<file path="src/rtl/countdown_timer_if.sv">
// countdown_timer_if
//   Groups the load/freeze controls and the count status of a countdown_timer
//   so the phase FSM and the timer connect through a single port.
//   Signals:
//     start         load request, a 0->1 change between samples loads preset_value
//     hold          freezes the countdown while high
//     preset_value  count loaded on a start edge
//     count_out     remaining count (registered)
//     active        high while count_out is non-zero
//     done          one-cycle pulse when the count reaches zero by decrement
//   Modports:
//     master  the controller side, drives the requests and observes the status
//     slave   the timer side, observes the requests and drives the status
interface countdown_timer_if #(
    parameter int WIDTH = 7
);
    logic             start;
    logic             hold;
    logic [WIDTH-1:0] preset_value;
    logic [WIDTH-1:0] count_out;
    logic             active;
    logic             done;

    modport master (
        output start,
        output hold,
        output preset_value,
        input  count_out,
        input  active,
        input  done
    );

    modport slave (
        input  start,
        input  hold,
        input  preset_value,
        output count_out,
        output active,
        output done
    );
endinterface

</file>
<file path="src/rtl/countdown_timer.sv">
// countdown_timer
//   Loadable down-counter that times each light phase of the traffic-light
//   controller. A rising edge on start loads preset_value; after that the
//   count drops by one per clock until it reaches zero, where it stops.
//   Ports:
//     clk  controller tick, all state changes on its rising edge
//     rst  synchronous reset, active-high; clears the count, done and the
//          start history
//     bus  countdown_timer_if.slave: start, hold, preset_value in;
//          count_out, active, done out
module countdown_timer #(
    parameter int WIDTH = 7
) (
    input  logic              clk,
    input  logic              rst,
    countdown_timer_if.slave  bus
);

    localparam logic [WIDTH-1:0] ZERO_C = {WIDTH{1'b0}};
    localparam logic [WIDTH-1:0] ONE_C  = {{(WIDTH-1){1'b0}}, 1'b1};

    logic [WIDTH-1:0] count_r;
    logic             done_r;
    logic             start_q_r;
    logic             start_edge_s;
    logic             count_nz_s;

    // Edge detect on start and zero detect on the count.
    always_comb begin
        start_edge_s = bus.start & ~start_q_r;
        count_nz_s   = (count_r != ZERO_C);
    end

    // Count register, done pulse and start history.
    always_ff @(posedge clk) begin
        if (rst) begin
            count_r   <= ZERO_C;
            done_r    <= 1'b0;
            start_q_r <= 1'b0;
        end else begin
            start_q_r <= bus.start;
            if (start_edge_s) begin
                // A new start edge always wins, even mid-countdown.
                count_r <= bus.preset_value;
                done_r  <= 1'b0;
            end else if (count_nz_s && !bus.hold) begin
                // Decrement is gated on non-zero, so the count never wraps;
                // done fires only on the 1->0 step, never while held.
                count_r <= count_r - ONE_C;
                done_r  <= (count_r == ONE_C);
            end else begin
                count_r <= count_r;
                done_r  <= 1'b0;
            end
        end
    end

    assign bus.count_out = count_r;
    assign bus.done      = done_r;
    assign bus.active    = count_nz_s;

endmodule

</file>
<file path="src/flat_wrapper.sv">
// flat-port wrapper written by rule: the top's interface ports become plain ports
module countdown_timer_flat 
#(
    parameter int WIDTH = 7
)
  (clk, rst, bus_start, bus_hold, bus_preset_value, bus_count_out, bus_active, bus_done);
  countdown_timer_if #(.WIDTH(WIDTH)) bus_i ();
  input  logic clk;
  input  logic rst;
  input wire logic [$bits(bus_i.start)-1:0] bus_start;
  input wire logic [$bits(bus_i.hold)-1:0] bus_hold;
  input wire logic [$bits(bus_i.preset_value)-1:0] bus_preset_value;
  output wire logic [$bits(bus_i.count_out)-1:0] bus_count_out;
  output wire logic [$bits(bus_i.active)-1:0] bus_active;
  output wire logic [$bits(bus_i.done)-1:0] bus_done;
  assign bus_i.start = bus_start;
  assign bus_i.hold = bus_hold;
  assign bus_i.preset_value = bus_preset_value;
  assign bus_count_out = bus_i.count_out;
  assign bus_active = bus_i.active;
  assign bus_done = bus_i.done;
  countdown_timer #(.WIDTH(WIDTH)) u_core (.clk(clk), .rst(rst), .bus(bus_i));
endmodule
</file>
<file path="config.mk">
export PLATFORM = ihp-sg13g2
export DESIGN_NAME = countdown_timer_flat
export DESIGN_NICKNAME = d
export VERILOG_FILES = /design/src/rtl/countdown_timer_if.sv /design/src/rtl/countdown_timer.sv /design/src/flat_wrapper.sv
export SDC_FILE = /design/constraint.sdc
export NUM_CORES = 1
export LEC_CHECK = 0
export ABC_AREA = 1
export BUFFER_PORTS_ARGS = -buffer_cell sg13g2_buf_1
export CAP_MARGIN = 20
export CORE_AREA = 20 20 83 86
export CTS_BUF_LIST = sg13g2_buf_2 sg13g2_buf_4 sg13g2_buf_8
export DETAILED_ROUTE_END_ITERATION = 6
export DIE_AREA = 0 0 103 106
export PLACE_DENSITY = 0.53
export SLEW_MARGIN = 40
export SYNTH_ARGS = -nofsm -noshare
export SYNTH_HDL_FRONTEND = slang
export SYNTH_SLANG_ARGS = --single-unit
</file>
<file path="constraint.sdc">
create_clock -name clk -period 1.95 [get_ports clk]
set_clock_uncertainty 0.15 [all_clocks]
set_input_delay 0.195 -clock clk [delete_from_list [all_inputs] [get_ports clk]]
set_output_delay 0.195 -clock clk [all_outputs]
set_load 0.005 [all_outputs]
</file>
==> results of run 1 <==
## worst paths after layout
| kind | endpoint | cells past startpoint |
|---|---|---|
| worst max-delay path | u_core.bus.count_out[1]$_SDFFE_PP0P_ | 7 |
| worst min register to register | u_core.bus.count_out[6]$_SDFFE_PP0P_ | 2 |
| worst min-delay path | u_core.start_q_r$_SDFF_PP0_ | 3 |
| worst max register to register | u_core.bus.count_out[1]$_SDFFE_PP0P_ | 7 |
## critical path: cells and delay by family (launching register included)
kind,cells,cell delay [ns]
and+or+nand+nor,4,0.39
DFF,1,0.25
AOI/OAI and AO/OA,2,0.17
buffers and inverters,1,0.15
## kinds of logic (layout without fill, tap and decap cells)
family,count (synthesis),in the layout,share of synthesized area [%]
AO/OA/AOI/OAI,17,17,16.3
XOR/XNOR,4,4,5.85
buffers and inverters,10,34,6.58
flip-flops,9,9,44.4
other,1,9,0.731
AND/OR/NAND/NOR,29,29,26.1
## area by class of cell
type                            count  area [sq um]
Clock inverter                      1          5.44
Inverter                            9          50.8
Clock buffer                        3          27.2
Tie cell                            9          65.3
Timing Repair Buffer               21           152
Fill cell                         269          2550
Multi-Input combinational cell     50           479
Sequential cell                     9           441
## power by group
part	switching, mW	internal, mW	total (mW)
clock network	0.0434	0.0322	0.0758
logic	0.0624	0.0451	0.107
registers	0.0152	0.274	0.290
## layout by cell type, fill, tap and decap left out
cell type  synthesis  routed
buf_2              0       3
nand4_1            1       1
xnor2_1            4       4
nor2_2             1       1
inv_2              1       1
a21oi_1           10      10
inv_1              8       9
nor2b_1            3       3
a22oi_1            1       1
nand2_2            4       4
nor3_2             1       1
a21oi_2            1       1
nor4_1             1       1
nand3_1            5       5
dfrbpq_1           9       9
tiehi              1       9
buf_1              0      21
nor2_1             7       7
nand2_1            6       6
o21ai_1            5       5
## state kept, by name (all words and copies together) (netlist names)
name and cells:
u_core.bus.count_out 7, u_core.start_q_r 1, u_core.bus.done 1
## metal layers
metal / up-vias / global-route usage, % / routed length (microns)
Metal3: 2 / 5.00 / 949
Metal4: 0 / 0 / 14
Metal1: 291 / - / -
Metal2: 212 / 7.45 / 1170
Metal5: - / 0 / 0
==> flow_summary.yaml, run 1 <==
status:
  status: "complete, no violations"
synth:
  synth_area_leaders: "dfrbpq_1 44%, a21oi_1 9.1%, xnor2_1 5.9%"
  synth_commonest_cells: "10 x a21oi_1, 9 x dfrbpq_1, 8 x inv_1"
  ys_ff_latch: 9
  synth_most_common_cell: "a21oi_1"
  seq_area_frac_synth_pct: 44.4
  synthCells: 70
  synth.distinct_cells: 19
  synth_ff_type: "dfrbpq_1"
  syn_area_sq_um: 992
  synth_top_area_share_pct: 44.4
  yosys.area.top_type: "dfrbpq_1"
  ys_warn_count: 1
  syn_avg_cell_area_sq_um: 14.2
cells_and_area:
  final_core_util_pct: 32.4
  drive_above_1_share_pct: 10.8
  post-route-cell-area_sq_um: 1220
  fin_nets: 114
  syn2layout_area_growth_pct: 23.0
  diodes: 0
  final_cells: 102
routing:
  vias: 505
  wl_per_cell_microns: 20.9
  drtIter0Drc: 24
  remaining_drc_errors: 0
  firstDrtPassIters: 3
  vias_per_cell: 4.95
  ant_nets: 0
  drt_wl_total_microns: 2130
sta:
  fmax_mhz: 801
  finalHoldViolations: 0
  timing.final.crit_share_pct: 64.1
  rsz0062_at_grt: "false"
  worst_slack_ns: 0.701
  period_needed_ns: 1.25
  drv_fanout: 0
  holdWs_ns: 0.0207
  setup_tns_ns: 0
  finalMaxSlewViolations: 0
  max_slew_margin_pct: 91.0
  finalSetupViolCount: 0
  worst_pin_slew_ns: 0.226
placement:
  dp_hpwl_microns: 1750
  place_area_sq_um: 1190
  gp_congestion: 0.499
  dp_slack_ns: 0.673
  port-buffer-count: 19
  dp.cells: 98
clock_network:
  clk_pin_slew_ns: 0.07
  hold_buffers: 0
  clkSinkCount: 9
  cts_setup_buffers: 0
  cts_resized: 0
  cts_root_buffer: "buf_2"
  clock_latency_ns: 0.17
  clockBufferDepth: 2
  h-tree-depth: 1
  cts_buffers: 3
  cts_tree: "done"
worst_setup_path:
  worstSetupPathType: "register to register"
  critPathRequiredTime_ns: 1.83
  r2r_slack_ns: 0.70
  cp-end-kind: "register"
  cp_common_cell: "nand2_2"
  cp_slowest_cell: "dfrbpq_1"
  slowest_delay_ns: 0.25
  crit_path_max_fanout: 8
  startpoint: "u_core.bus.count_out[3]$_SDFFE_PP0P_"
  worstPathArrival_ns: 1.13
  reg2reg_from: "u_core.bus.count_out[3]$_SDFFE_PP0P_"
  crit_path_start_kind: "register"
  path_cells: "nor3_2 > nand3_1 > nand2_2 > nand2_2 > buf_1 > o21ai_1 > a21oi_1"
power_and_ir_drop:
  power.density_nw_per_um2: 387
  peakVddDrop_mv: 1.38
  total_power_mw: 0.473
  p_leak_nw: 161
job:
  max_cap_violations: 0
grt:
  grt.overflow.total: 0
  grt_pass1_wl_microns: 3510
  track_usage_pct: 3.02
  grt_pass1_vias: 550
  grt_max_degree: 9
  antenna_found_initial: 0
min_path:
  hp-class: "primary input to register"
  hp-start: "bus_start"
die:
  die_y_microns: 106
  placementRows: 16
  taps: 0
  io_pins: 20
  initial_core_util_pct: 26.3
  die-area_sq_um: 10900
  core-area_sq_um: 3770
  die_w_microns: 103
Power figures use the tool's default switching activity.
==> inputs of run 2 (changes only) <==
Settings changed: PLACE_DENSITY 0.53 to 0.55.
Clock period 1.95 ns to 1.09 ns, I/O delays scaled along.
==> flow_summary.yaml, run 2 (synthesis gave the netlist of run 1 again) <==
status:
  status: "finished with violations"
  violations: "setup timing"
cells_and_area:
  drive_above_1_share_pct: 16.5
  fillerInstances: 269
  fin_nets: 133
  diodes: 0
  final_common_cell: "buf_1"
  layout_common_cells: "33 x buf_1, 10 x a21oi_1, 9 x inv_1, 9 x tiehi, 7 x dfrbpq_1"
  syn2layout_area_growth_pct: 42.8
  multiInputGateArea_sq_um: 494
  regArea_sq_um: 445
  largest_reg_flops: 7
grt:
  grt_pass1_wl_microns: 3700
  track_usage_pct: 3.17
  grt_pass1_vias: 638
  grt_max_degree: 9
  grt.overflow.total: 0
  antenna_found_initial: 0
power_and_ir_drop:
  p_leak_nw: 149
  sw_frac_of_total_pct: 25.8
  power.density_nw_per_um2: 637
  total_power_mw: 0.903
  peakVddDrop_mv: 2.55
  clkPwrFrac_pct: 14.7
  netSwitchingPower_mw: 0.233
  pwr-share-seq_pct: 56.4
  p_comb_share_pct: 29.0
  p_int_mw: 0.670
sta:
  fmax_mhz: 893
  period_needed_ns: 1.12
  setup_tns_ns: -0.0599
  timing.final.crit_share_pct: 103
  max_slew_margin_pct: 95.2
  finalMaxSlewViolations: 0
  rsz0062_at_grt: "true"
  finalSetupViolCount: 4
  drv_fanout: 0
  finalHoldViolations: 0
  worst_slack_ns: -0.0303
  worst_pin_slew_ns: 0.120
worst_setup_path:
  reg2reg_from: "u_core.bus.count_out[4]$_SDFFE_PP0P_"
  cp-end-kind: "register"
  startpoint: "u_core.bus.count_out[4]$_SDFFE_PP0P_"
  crit_path_max_fanout: 8
  worstSetupPathType: "register to register"
  worstPathArrival_ns: 1.00
  crit_path_start_kind: "register"
  critPathRequiredTime_ns: 0.97
placement:
  gp_congestion: 0.499
  dp_hpwl_microns: 1770
  port-buffer-count: 19
die:
  die-area_sq_um: 10900
  die_w_microns: 103
  placementRows: 16
  taps: 0
  core-area_sq_um: 3770
  io_pins: 20
  initial_core_util_pct: 26.3
  die_y_microns: 106
routing:
  drtIter0Drc: 17
  drt_wl_total_microns: 2280
  vias_per_cell: 4.97
  vias: 601
  remaining_drc_errors: 0
  ant_nets: 0
  wl_per_cell_microns: 18.8
  firstDrtPassIters: 4
job:
  max_cap_violations: 0
clock_network:
  clkSinkCount: 9
  cts_tree: "done"
  clk_pin_slew_ns: 0.06
  clockBufferDepth: 2
  clock_latency_ns: 0.16
  cts_buffers: 3
  cts_root_buffer: "buf_2"
  h-tree-depth: 1
min_path:
  hp-class: "primary input to register"
  hp-start: "bus_preset_value[0]"
[run 2: cell types whose count changed in the layout (fill, tap and decap cells not counted)]
cell,change
nand2_1,-1
nor2_2,+3
dfrbpq_1,-2
dlygate4sd3_1,+3
nor2_1,-3
dfrbpq_2,+2
dlygate4sd2_1,+1
buf_1,+12
nand2_2,+1
buf_2,+3
[run 2: worst max-delay path: stages (launching register included)]
cell and delay [ns]:
dfrbpq_1 0.19, nor3_2 0.11, nand3_1 0.14, nand2_2 0.08, nand2_2 0.12, buf_2 0.12, a21oi_1 0.07
[run 2: area by class of cell]
| class | instances | share of cell area [%] |
|---|---|---|
| clock buffers | 3 | 1.92 |
| clock inverters | 1 | 0.384 |
| inverters | 9 | 3.59 |
| multi-input cells | 50 | 34.8 |
| flip-flops and latches | 9 | 31.4 |
| tie cells | 9 | 4.61 |
| repair buffers | 40 | 23.3 |
[run 2: metrics by stage]
stage               cell area (sq um)  cells  utilization [%]  setup WS (ns)  hold slack, ns
CTS                              1390    120             36.9        0.00368         0.00854
finish                           1420    121             37.5        -0.0303         0.00964
detailed placement               1270    109             33.7        0.00177           0.122
global route                     1420    121             37.5        -0.0881          0.0200
global placement                 1270    109             33.7         0.0299           0.111
floorplan                        1050     78                -         0.0389         0.00890
[run 2: path summary, 6_finish.rpt]
path	slack [ns]	endpoint	depth (start not counted)
max	-0.03	u_core.bus.count_out[3]$_SDFFE_PP0P_	6
min	0.01	u_core.bus.count_out[0]$_SDFFE_PP0P_	3
max reg2reg	-0.03	u_core.bus.count_out[3]$_SDFFE_PP0P_	6
min reg2reg	0.20	u_core.bus.done$_SDFF_PP0_	3
[run 2: per-layer routing]
metal   global-route usage (%)  part of all wire [%]  wire length, microns  vias to the layer above
Metal1                       -                     -                     -                      330
Metal2                    8.55                    55                  1250                      257
Metal3                    4.71                    42                   966                       14
Metal4                       0                   2.6                    59                        0
Metal5                       0                     0                     0                        -
[run 2: power groups by stage]
stage | Sequential (mW) | Clock (mW) | Combinational (mW)
final | 0.509 | 0.133 | 0.262
after CTS | 0.507 | 0.137 | 0.246
after detailed placement | 0.513 | 0 | 0.230
after floorplan | 0.521 | 0 | 0.134
after global routing | 0.510 | 0.149 | 0.295
after global placement | 0.512 | 0 | 0.229
[run 2: timing repair]
item,in CTS,in global routing
resized for setup,1,8
hold endpoints to repair,4,0
hold buffers,4,0
pin swaps,0,5
setup endpoints to repair,1,9
gates cloned,0,0
setup buffers,3,2
==> inputs of run 3 (changes only) <==
Settings changed: PLACE_DENSITY 0.55 to not set, PLACE_DENSITY_LB_ADDON set to 0.12.
==> flow_summary.yaml, run 3 (synthesis gave the netlist of run 1 again) <==
cells_and_area:
  diodes: 0
  layout_common_cells: "32 x buf_1, 10 x a21oi_1, 9 x inv_1, 9 x tiehi, 8 x dfrbpq_1"
  final_common_cell: "buf_1"
  final_core_util_pct: 37.7
  syn2layout_area_growth_pct: 43.3
  fillerInstances: 269
  fin_nets: 134
  drive_above_1_share_pct: 14.8
  largest_reg_flops: 7
die:
  die-area_sq_um: 10900
  placementRows: 16
  die_y_microns: 106
  core-area_sq_um: 3770
  io_pins: 20
  taps: 0
  die_w_microns: 103
  initial_core_util_pct: 26.3
sta:
  drv_fanout: 0
  finalMaxSlewViolations: 0
  worst_slack_ns: 0.0214
  finalHoldViolations: 0
  fmax_mhz: 936
  worst_pin_slew_ns: 0.120
  max_slew_margin_pct: 95.2
  finalSetupViolCount: 0
  timing.final.crit_share_pct: 98.0
  period_needed_ns: 1.07
  rsz0062_at_grt: "true"
  setup_tns_ns: 0
clock_network:
  h-tree-depth: 1
  cts_tree: "done"
  clk_pin_slew_ns: 0.07
  cts_root_buffer: "buf_2"
  clkSinkCount: 9
  clock_latency_ns: 0.16
  cts_buffers: 3
  clockBufferDepth: 2
placement:
  gp_congestion: 0.481
  dp_slack_ns: -0.0362
  port-buffer-count: 19
  dp_hpwl_microns: 1830
power_and_ir_drop:
  p_int_mw: 0.673
  power.density_nw_per_um2: 632
  p_leak_nw: 150
  peakVddDrop_mv: 12.7
  clkPwrFrac_pct: 15.1
  sw_frac_of_total_pct: 25.1
  p_comb_share_pct: 28.6
  total_power_mw: 0.898
  netSwitchingPower_mw: 0.226
  pwr-share-seq_pct: 56.4
grt:
  grt_pass1_vias: 625
  grt_max_degree: 9
  antenna_found_initial: 0
  grt_pass1_wl_microns: 3670
  grt.overflow.total: 0
  track_usage_pct: 3.07
worst_setup_path:
  crit_path_start_kind: "register"
  critPathBufInv: 1
  crit_path_max_fanout: 5
  cp_common_cell: "nand2_2"
  worstSetupPathType: "register to register"
  cp-end-kind: "register"
  path_cells: "nor3_2 > nand3_1 > nand2_2 > nand2_2 > buf_4 > nand2_2 > nand2_2 > a21oi_2"
  path_delay_family: "simple AND/OR/NAND/NOR gates"
  slowest_delay_ns: 0.21
  cp_slowest_cell: "dfrbpq_2"
  critPathRequiredTime_ns: 0.98
  worstPathArrival_ns: 0.96
status:
  status: "complete, no violations"
routing:
  vias_per_cell: 4.52
  remaining_drc_errors: 0
  wl_per_cell_microns: 18.1
  vias: 551
  drt_wl_total_microns: 2200
  firstDrtPassIters: 3
  drtIter0Drc: 43
  ant_nets: 0
job:
  max_cap_violations: 0
min_path:
  hp-class: "primary input to register"
-- run 3: metrics by stage --
stage	instance area, sq um	hold WS, ns	instances
CTS	1400	0.0130	119
global route	1420	0.0156	122
floorplan	1050	0.00890	78
finish	1420	0.0138	122
global placement	1290	0.118	111
detailed placement	1290	0.119	111
-- run 3: per-layer routing --
layer,GRT usage (%),wire length [microns]
Metal5,0,0
Metal2,7.91,1260
Metal4,0,0
Metal3,4.84,942
-- run 3: area by class of cell --
| type | count | area [sq um] | share of cell area [%] |
|---|---|---|---|
| Tie cell | 9 | 65.3 | 4.59 |
| Clock inverter | 1 | 5.44 | 0.383 |
| Inverter | 9 | 50.8 | 3.57 |
| Timing Repair Buffer | 41 | 348 | 24.5 |
| Clock buffer | 3 | 27.2 | 1.91 |
| Sequential cell | 9 | 443 | 31.1 |
| Multi-Input combinational cell | 50 | 483 | 33.9 |
-- run 3: power groups by stage --
stage | sequential, mW | clock, mW | combinational (mW)
after floorplan | 0.521 | 0 | 0.134
after global placement | 0.513 | 0 | 0.241
after detailed placement | 0.514 | 0 | 0.239
after CTS | 0.507 | 0.143 | 0.250
after global routing | 0.508 | 0.154 | 0.292
final | 0.506 | 0.135 | 0.257
-- run 3: path summary, 6_finish.rpt --
| path | start | to | depth (start not counted) | slack [ns] |
|---|---|---|---|---|
| worst max-delay path | u_core.bus.count_out[2]$_SDFFE_PP0P_ | u_core.bus.count_out[6]$_SDFFE_PP0P_ | 8 | 0.02 |
| worst min-delay path | bus_preset_value[1] | u_core.bus.count_out[1]$_SDFFE_PP0P_ | 3 | 0.01 |
| worst max register to register | u_core.bus.count_out[2]$_SDFFE_PP0P_ | u_core.bus.count_out[6]$_SDFFE_PP0P_ | 8 | 0.02 |
| worst min register to register | u_core.bus.count_out[6]$_SDFFE_PP0P_ | u_core.bus.done$_SDFF_PP0_ | 3 | 0.20 |
-- run 3: timing repair --
item | in CTS | in global routing
setup endpoints to repair | 7 | 8
hold endpoints to repair | 3 | 0
resized for setup | 2 | 2
pin swaps | 1 | 3
setup buffers | 0 | 3
hold buffers | 4 | 0
-- run 3: worst reg2reg max path, stage delays in order, from the launching register on --
cell and delay (ns):
dfrbpq_2 0.21, nor3_2 0.11, nand3_1 0.13, nand2_2 0.06
nand2_2 0.05, buf_4 0.09, nand2_2 0.03, nand2_2 0.05
a21oi_2 0.05
